--- config.mk ---
export PLATFORM = asap7
export DESIGN_NAME = exers
export DESIGN_NICKNAME = d
export VERILOG_FILES = /design/src/rtl/exers.sv
export SDC_FILE = /design/constraint.sdc
export NUM_CORES = 2
export LEC_CHECK = 0
export BUFFER_PORTS_ARGS = -buffer_cell BUFx2_ASAP7_75t_R
export CORE_AREA = 0.8 0.8 49.6 49.8
export CORNER = TC
export CTS_BUF_LIST = BUFx16f_ASAP7_75t_R
export DETAILED_ROUTE_END_ITERATION = 16
export DIE_AREA = 0 0 50.4 50.6
export GPL_TIMING_DRIVEN = 0
export MAX_ROUTING_LAYER = M5
export PLACE_DENSITY = 0.49
export SYNTH_ARGS = -nofsm -noshare
export SYNTH_HDL_FRONTEND = slang
export SYNTH_SLANG_ARGS = --single-unit
--- constraint.sdc ---
# times in ps, capacitances in fF
create_clock -name clk -period 810 [get_ports clk]
set_clock_uncertainty 15 [all_clocks]
set_input_delay 162 -clock clk [delete_from_list [all_inputs] [get_ports clk]]
set_output_delay 162 -clock clk [all_outputs]
set_load 5 [all_outputs]
--- src/rtl/exers.sv ---
// exers: ALU/branch reservation station with tag wakeup from the writeback bus
// and an age matrix so the oldest fully-ready entry issues into a registered slot.
module exers #(
    parameter int DEPTH = 8,
    parameter int TAGW  = 7
) (
    input  logic        clk,
    input  logic        rst,
    input  logic        rename_exers_write,
    input  logic [4:0]  rename_op,
    input  logic [6:0]  rename_robid,
    input  logic [5:0]  rename_rd,
    input  logic        rename_op1ready,
    input  logic [31:0] rename_op1,
    input  logic        rename_op2ready,
    input  logic [31:0] rename_op2,
    input  logic [31:0] rename_imm,
    output logic        exers_stall,
    input  logic        wb_valid,
    input  logic [6:0]  wb_robid,
    input  logic [31:0] wb_result,
    input  logic        rob_flush,
    input  logic        alu_stall,
    output logic        exers_issue_valid,
    output logic [4:0]  exers_issue_op,
    output logic [6:0]  exers_issue_robid,
    output logic [5:0]  exers_issue_rd,
    output logic [31:0] exers_issue_op1,
    output logic [31:0] exers_issue_op2,
    output logic [31:0] exers_issue_imm
);
    localparam int IW = (DEPTH > 1) ? $clog2(DEPTH) : 1;

    logic [DEPTH-1:0] valid_q, valid_d, rdy1_q, rdy2_q, wake1, wake2, cand, sel;
    logic [DEPTH-1:0] age_q [DEPTH];
    logic [4:0]       op_q [DEPTH];
    logic [6:0]       robid_q [DEPTH];
    logic [5:0]       rd_q [DEPTH];
    logic [31:0]      imm_q [DEPTH];
    logic [31:0]      val1_q [DEPTH];
    logic [31:0]      val2_q [DEPTH];
    logic [IW-1:0]    free_idx, sel_idx;
    logic             wr, load, any_cand, in1_wake, in2_wake;

    assign exers_stall = &valid_q;
    assign wr          = rename_exers_write & ~exers_stall & ~rob_flush;
    assign load        = ~exers_issue_valid | ~alu_stall;
    assign cand        = valid_q & rdy1_q & rdy2_q;
    assign any_cand    = |cand;
    assign in1_wake    = wb_valid & ~rename_op1ready & (rename_op1[TAGW-1:0] == wb_robid[TAGW-1:0]);
    assign in2_wake    = wb_valid & ~rename_op2ready & (rename_op2[TAGW-1:0] == wb_robid[TAGW-1:0]);

    // age_q[j][i] set means entry j is older than entry i
    always_comb begin
        free_idx = '0;
        sel_idx  = '0;
        sel      = '0;
        wake1    = '0;
        wake2    = '0;
        for (int i = DEPTH - 1; i >= 0; i--)
            if (!valid_q[i]) free_idx = IW'(i);
        for (int i = 0; i < DEPTH; i++) begin
            wake1[i] = valid_q[i] & ~rdy1_q[i] & wb_valid & (val1_q[i][TAGW-1:0] == wb_robid[TAGW-1:0]);
            wake2[i] = valid_q[i] & ~rdy2_q[i] & wb_valid & (val2_q[i][TAGW-1:0] == wb_robid[TAGW-1:0]);
            sel[i]   = cand[i];
            for (int j = 0; j < DEPTH; j++)
                if (j != i && cand[j] && age_q[j][i]) sel[i] = 1'b0;
        end
        for (int i = 0; i < DEPTH; i++)
            if (sel[i]) sel_idx = IW'(i);
        valid_d = valid_q;
        if (load && any_cand) valid_d[sel_idx] = 1'b0;
        if (wr) valid_d[free_idx] = 1'b1;
        if (rob_flush) valid_d = '0;
    end

    always_ff @(posedge clk or negedge rst) begin
        if (!rst) begin
            valid_q <= '0;
            rdy1_q  <= '0;
            rdy2_q  <= '0;
            for (int i = 0; i < DEPTH; i++) begin
                age_q[i]   <= '0;
                op_q[i]    <= '0;
                robid_q[i] <= '0;
                rd_q[i]    <= '0;
                imm_q[i]   <= '0;
                val1_q[i]  <= '0;
                val2_q[i]  <= '0;
            end
        end else begin
            valid_q <= valid_d;
            for (int i = 0; i < DEPTH; i++) begin
                if (wake1[i]) begin
                    val1_q[i] <= wb_result;
                    rdy1_q[i] <= 1'b1;
                end
                if (wake2[i]) begin
                    val2_q[i] <= wb_result;
                    rdy2_q[i] <= 1'b1;
                end
                if (wr) age_q[i][free_idx] <= valid_q[i];
                if (wr && free_idx == IW'(i)) begin
                    age_q[i]   <= '0;
                    op_q[i]    <= rename_op;
                    robid_q[i] <= rename_robid;
                    rd_q[i]    <= rename_rd;
                    imm_q[i]   <= rename_imm;
                    rdy1_q[i]  <= rename_op1ready | in1_wake;
                    val1_q[i]  <= in1_wake ? wb_result : rename_op1;
                    rdy2_q[i]  <= rename_op2ready | in2_wake;
                    val2_q[i]  <= in2_wake ? wb_result : rename_op2;
                end
            end
        end
    end

    always_ff @(posedge clk or negedge rst) begin
        if (!rst) begin
            exers_issue_valid <= 1'b0;
            exers_issue_op    <= '0;
            exers_issue_robid <= '0;
            exers_issue_rd    <= '0;
            exers_issue_op1   <= '0;
            exers_issue_op2   <= '0;
            exers_issue_imm   <= '0;
        end else if (rob_flush) begin
            exers_issue_valid <= 1'b0;
        end else if (load) begin
            exers_issue_valid <= any_cand;
            if (any_cand) begin
                exers_issue_op    <= op_q[sel_idx];
                exers_issue_robid <= robid_q[sel_idx];
                exers_issue_rd    <= rd_q[sel_idx];
                exers_issue_op1   <= val1_q[sel_idx];
                exers_issue_op2   <= val2_q[sel_idx];
                exers_issue_imm   <= imm_q[sel_idx];
            end
        end
    end
endmodule
# [Yosys cells after proc, flatten, opt, wreduce, memory -nomap -nowiden]
# Index checks and enable logic that the tools add are counted.
[classes] n_mux=181 shifts=0 n_mul=0 n_addsub=0 eq_ne=25 n_bitwise=85 reduce_logical=89 order_cmp=5 div_mod_pow=0
[op_table] op="$mux W32" count=40
[op_table] op="$bmux W32 S3" count=3
[op_table] op="$mux W8" count=19
[op_table] op="$eq A7 B7 Y1" count=18
[op_table] op="$mux W1" count=86
[op_table] op="$bwmux W8" count=8
[op_table] op="$logic_and A1 B1 Y1" count=60
[op_table] op="$and A1 B1 Y1" count=54
[op_table] op="$reduce_bool A2 Y1" count=25
[op_table] op="$mux W3" count=14
[op_table] op="$and A8 B8 Y8" count=3
[op_table] op="$not A1 Y1" count=22
[op_table] op="$bmux W7 S3" count=1
[op_table] op="$bmux W6 S3" count=1
[op_table] op="$bmux W5 S3" count=1
[op_table] op="$mux W7" count=2
[op_table] op="$eq A3 B3 Y1 const B" count=4
[op_table] op="$mux W6" count=2
[op_table] op="$mux W5" count=2
[op_table] op="$lt A3 B4 Y1 const B" count=2
[op_table] op="$not A8 Y8" count=1
[op_table] op="$or A8 B8 Y8" count=1
[op_table] op="$reduce_and A8 Y1" count=1
[op_table] op="$reduce_or A8 Y1" count=1
[op_table] op="9 further kinds" count=14
[totals] mem_bits_ro=0 mem_bits_rw=0 input_bits=161 ff_bits=1115 word_cells=465 latchBits=0 memories=0 output_inout_bits=116

# [Depth between registers and ports, before layout]
[logic_depth] word_depth=27 ltp_mapped=13 ltp_nobuf=8

# [Least setup slack after synthesis]
# Ideal clock, no wire load.
[synth_path] path_kind="input-to-reg" start="input wb_robid[2]" end="register val1_q[193] (netlist bit)" t_required_ps=786.5 n_path_buf=3 setup_slack_ps=316.4 arrival_time_ps=470.1 cell_stages=8 setup_time_ps=8.5 cell_sequence="BUFx2 -> XNOR2x2 -> AND5x1 -> AND5x1 -> BUFx2 -> NOR2x1 -> BUFx2 -> AO222x2"
[synth_via] elab_chain_len=4 elab_cells_between_ends=7 cone_classes="eq/ne (2); mux (2); bitwise (2); reduce/logical (1)"
[synth_lines] element="start: declaration" line="20" rtl="input logic [6:0] wb_robid,"
[synth_lines] element="$eq A7 B7 Y1" line="50" rtl="assign in1_wake = wb_valid & ~rename_op1ready & (rename_op1[TAGW-1:0] == wb_robid[TAGW-1:0]);"
[synth_lines] element="$and A1 B1 Y1" line="50"
[synth_lines] element="$mux W32" line="110" rtl="val1_q[i] <= in1_wake ? wb_result : rename_op1;"
[synth_lines] element="$mux W32" line="103" rtl="if (wr && free_idx == IW'(i)) begin"
[synth_lines] element="end signal: indexed assignment" line="95" rtl="val1_q[i] <= wb_result;"
[synth_lines] element="end signal: indexed assignment" line="110"
[synth_lines] element="end: declaration" line="40" rtl="logic [31:0] val1_q [DEPTH];"
# Parallel ways exist; a longest one is shown, timed or not.
# A chain may end at the register's enable or synchronous reset.

# [Worst setup path after layout]
[layout_path] start="register rdy2_q[1]" end="register exers_issue_op1[2]"
[layout_via] elab_chain_len=19 elab_cells_between_ends=63 cone_classes="mux (53); bitwise (2); reduce/logical (8)"
[layout_lines] element="start: declaration" line="34" rtl="logic [DEPTH-1:0] valid_q, valid_d, rdy1_q, rdy2_q, wake1, wake2, cand, sel;"
[layout_lines] element="start signal: indexed assignment" line="111" rtl="rdy2_q[i] <= rename_op2ready | in2_wake;"
[layout_lines] element="$and A8 B8 Y8 (*)" line="48" rtl="assign cand = valid_q & rdy1_q & rdy2_q;"
[layout_lines] element="$mux W1 (7 in a row)" line="67" rtl="if (j != i && cand[j] && age_q[j][i]) sel[i] = 1'b0;"
[layout_lines] element="$mux W1" line="70" rtl="if (sel[i]) sel_idx = IW'(i);"
[layout_lines] element="$mux W3 (6 in a row)" line="70"
[layout_lines] element="$not A3 Y4 (not written as such)" line="135" rtl="exers_issue_op1 <= val1_q[sel_idx];"
[layout_lines] element="$bmux W32 S3" line="135"
[layout_lines] element="$mux W32 (not written as such) (2 in a row)" line="135"
[layout_lines] element="end signal: assignment" line="135"
[layout_lines] element="end: declaration" line="28" rtl="output logic [31:0] exers_issue_op1,"
# Mark *: on every way between the ends. The rest lies on a longest branch, timed or not. The select of a mux whose other input is x is not followed.

==> metrics.cfg <==
[floorplan]
initial_utilization=0.357
rows=181
die_area_sq_um=2550
die_width_um=50.4
io_pins=277
die_h_um=50.6
core_area_sq_um=2380

[global_routing]
grt_first_pass_wirelength_mm=45.0
pin_count_of_the_biggest_net_entering_global_routing=95
grt_pass1_vias=57200
global_route.usage.total=0.200
gr_ovfl_total=0

[worst_setup_path]
critPathLaunch=rdy2_q[1]
arrival_ps=750
worst_ep_required_time_ps=875
end_kind=flop
crit_fanout=10
worstSetupStartpointType=flop
worst_r2r_startpoint=rdy2_q[1]
setup.worst_path.class=flop to flop

[timing]
max_clock_freq_mhz=1460
timing.max_slew.rel_slack=0.185
min_period_over_period=0.846
total_negative_setup_slack_ps=0
final-max-slew-violation-count=0
rsz0062_at_grt=false
finalHoldViolCount=0
min_period_ps=685
worst_pin_slew_ps=261
final-setup-viol-count=0

[clocking]
cts-root-buf=BUFx16f_ASAP7_75t_R
htree_num_levels=3
clock_tree.buffer_depth=3
clkSinkCount=1100
cts_tree=done
number_of_setup_buffers_added_after_cts=0
clk_pin_slew_ps=16
clk_latency_ps=100
postCtsResizedCells=0
cts-hold-fix-buffers=0
cts-buffers-inserted=69

[routing]
detailroute.via_count=69700
drt-pass1-iter-count=5
wire_per_inst_um=4.57
detail_route.wirelength_mm=33.9
final_antenna_net_count=0
drt_iter0_markers=2386
post_drt_via_cell_ratio=9.40
drc_errors=0

[yosys]
synth_area_per_cell_sq_um=0.156
post_synth_inst_count=5467
postSynth.topFlopCell=DFFASRHQNx1_ASAP7_75t_R
synth.cell_area_sq_um=851
seq_area_frac_synth=0.490
postSynthRegisterBits=1100
synth.lib_cells_used.distinct=37
synth-async-reset-ratio=1.00
yosys_warnings=1

[hold_path]
min-delay-path-class=flop to flop
min-delay-start=age_q[46]

[placement]
place_hpwl_mm=24.9
gp_congestion=0.697
io_buffer_count=255
number_of_cells_in_the_design_after_placement=7288

[run_status]
run_status=completed

[layout]
most-common-layout-cells=DFFASRHQNx1_ASAP7_75t_R, TIEHIx1_ASAP7_75t_R, BUFx2_ASAP7_75t_R, INVx1_ASAP7_75t_R, AO21x1_ASAP7_75t_R
antenna_cells_inserted=0
post_synthesis_to_final_layout_area_growth_pct=13.3
post_route_cells_drive_above_1_share=0.284
final_cell_count_no_fill=7412
design.final.nets=7067

[pwr]
power.leakage_nw=737
worst_ir_drop_vdd_uv=2770
cell_area_power_density_nw_per_um2=4040

[flow_run]
drv_cap=0

power by group:
| part | total (W) | leakage, nW | internal (W) | switching [W] |
|---|---|---|---|---|
| combinational | 0.000938 | 507 | 0.000398 | 0.000540 |
| sequential | 0.00168 | 189 | 0.00152 | 0.000168 |
| clock | 0.00127 | 40.2 | 0.000632 | 0.000642 |
worst max-delay path, stage by stage (launching register included):
cell and delay [ps]:
DFFASRHQNx1_ASAP7_75t_R 85, OR3x1_ASAP7_75t_R 64, AOI21x1_ASAP7_75t_R 22, AND3x1_ASAP7_75t_R 28
AOI221x1_ASAP7_75t_R 105, OAI21x1_ASAP7_75t_R 106, BUFx3_ASAP7_75t_R 63, BUFx3_ASAP7_75t_R 41
BUFx2_ASAP7_75t_R 49, AO21x1_ASAP7_75t_R 37, AOI221x1_ASAP7_75t_R 18
flip-flops by register name (all words and copies together) (netlist names), 8 cells and up:
| register | cells |
|---|---|
| val1_q | 256 |
| imm_q | 256 |
| val2_q | 256 |
| exers_issue_imm | 32 |
| op_q | 40 |
| valid_q | 8 |
| exers_issue_op2 | 32 |
| robid_q | 56 |
| exers_issue_op1 | 32 |
| rd_q | 48 |
| rdy1_q | 8 |
| rdy2_q | 8 |
| age_q | 49 |
final timing paths:
kind,to,slack [ps],depth (start not counted)
setup / recovery,exers_issue_op1[2],125,10
hold / removal,age_q[46],43,1
setup reg to reg,exers_issue_op1[2],125,10
hold reg to reg,age_q[46],43,1
max in group asynchronous,rd_q[37],370,4
min in group asynchronous,val1_q[107],56,1
Yosys cell counts (all sizes together), types with 15 or more instances:
master     instances  area share
XNOR2             15      0.0028
XOR2             110       0.021
AOI211            39      0.0080
OA221             32      0.0088
AOI21             35      0.0048
AO222            512        0.11
NAND2             22      0.0023
OR3               65      0.0067
AND4             121       0.015
OAI21             19      0.0026
OR4              194       0.023
AND3             207       0.021
AO221            164       0.028
AND2              89      0.0092
OA21             114       0.014
AOI221            33      0.0079
NOR2             491       0.050
INV              672       0.035
AO21             621       0.064
DFFASRHQN       1100        0.49
OA211            122       0.017
BUF              594       0.051
AO32              62      0.0085
logic make-up after synthesis:
| group | count (synthesis) | synth area share |
|---|---|---|
| other cells | 1 | 0.0000514 |
| buf+inv | 1266 | 0.0860 |
| simple gates | 1210 | 0.131 |
| xor+xnor | 125 | 0.0235 |
| compound gates | 1765 | 0.270 |
| flops | 1100 | 0.490 |
stage by stage:
stage / instance area, sq um / total power [W] / setup slack, ps / hold WS [ps] / util
final: 964 / 0.00390 / 125 / 42.6 / 0.405
after global routing: 964 / 0.00399 / 137 / 43.7 / 0.405
after CTS: 964 / 0.00389 / 151 / 37.8 / 0.405
after detailed placement: 937 / 0.00264 / 157 / 41.7 / 0.393
after global placement: 931 / 0.00269 / -1715 / 42.2 / 0.391
after floorplan: 899 / 0.00234 / 316 / 39.3 / -
per-layer routing:
| metal | share of wire | vias to the layer above | wire length [um] | track usage |
|---|---|---|---|---|
| M1 | - | 22000 | - | - |
| M2 | 0.35 | 41600 | 11800 | 0.338 |
| M3 | 0.50 | 5612 | 16800 | 0.320 |
| M4 | 0.13 | 504 | 4240 | 0.0589 |
| M5 | 0.030 | 0 | 1020 | 0.0313 |
| M6 | 0 | 0 | 0 | - |
| M7 | 0 | - | 0 | - |
area by class of cell:
cell class | count | area [sq um]
Fill cell | 11800 | 1420
Buffer | 594 | 43.8
Tap cell | 453 | 13.2
Sequential cell | 1100 | 417
Multi-Input combinational cell | 3100 | 361
Clock inverter | 52 | 3.63
Clock buffer | 72 | 23.1
Tie cell | 1100 | 48.1
Inverter | 672 | 29.4
Timing Repair Buffer | 269 | 24.8
(Power assumes the default switching activity.)
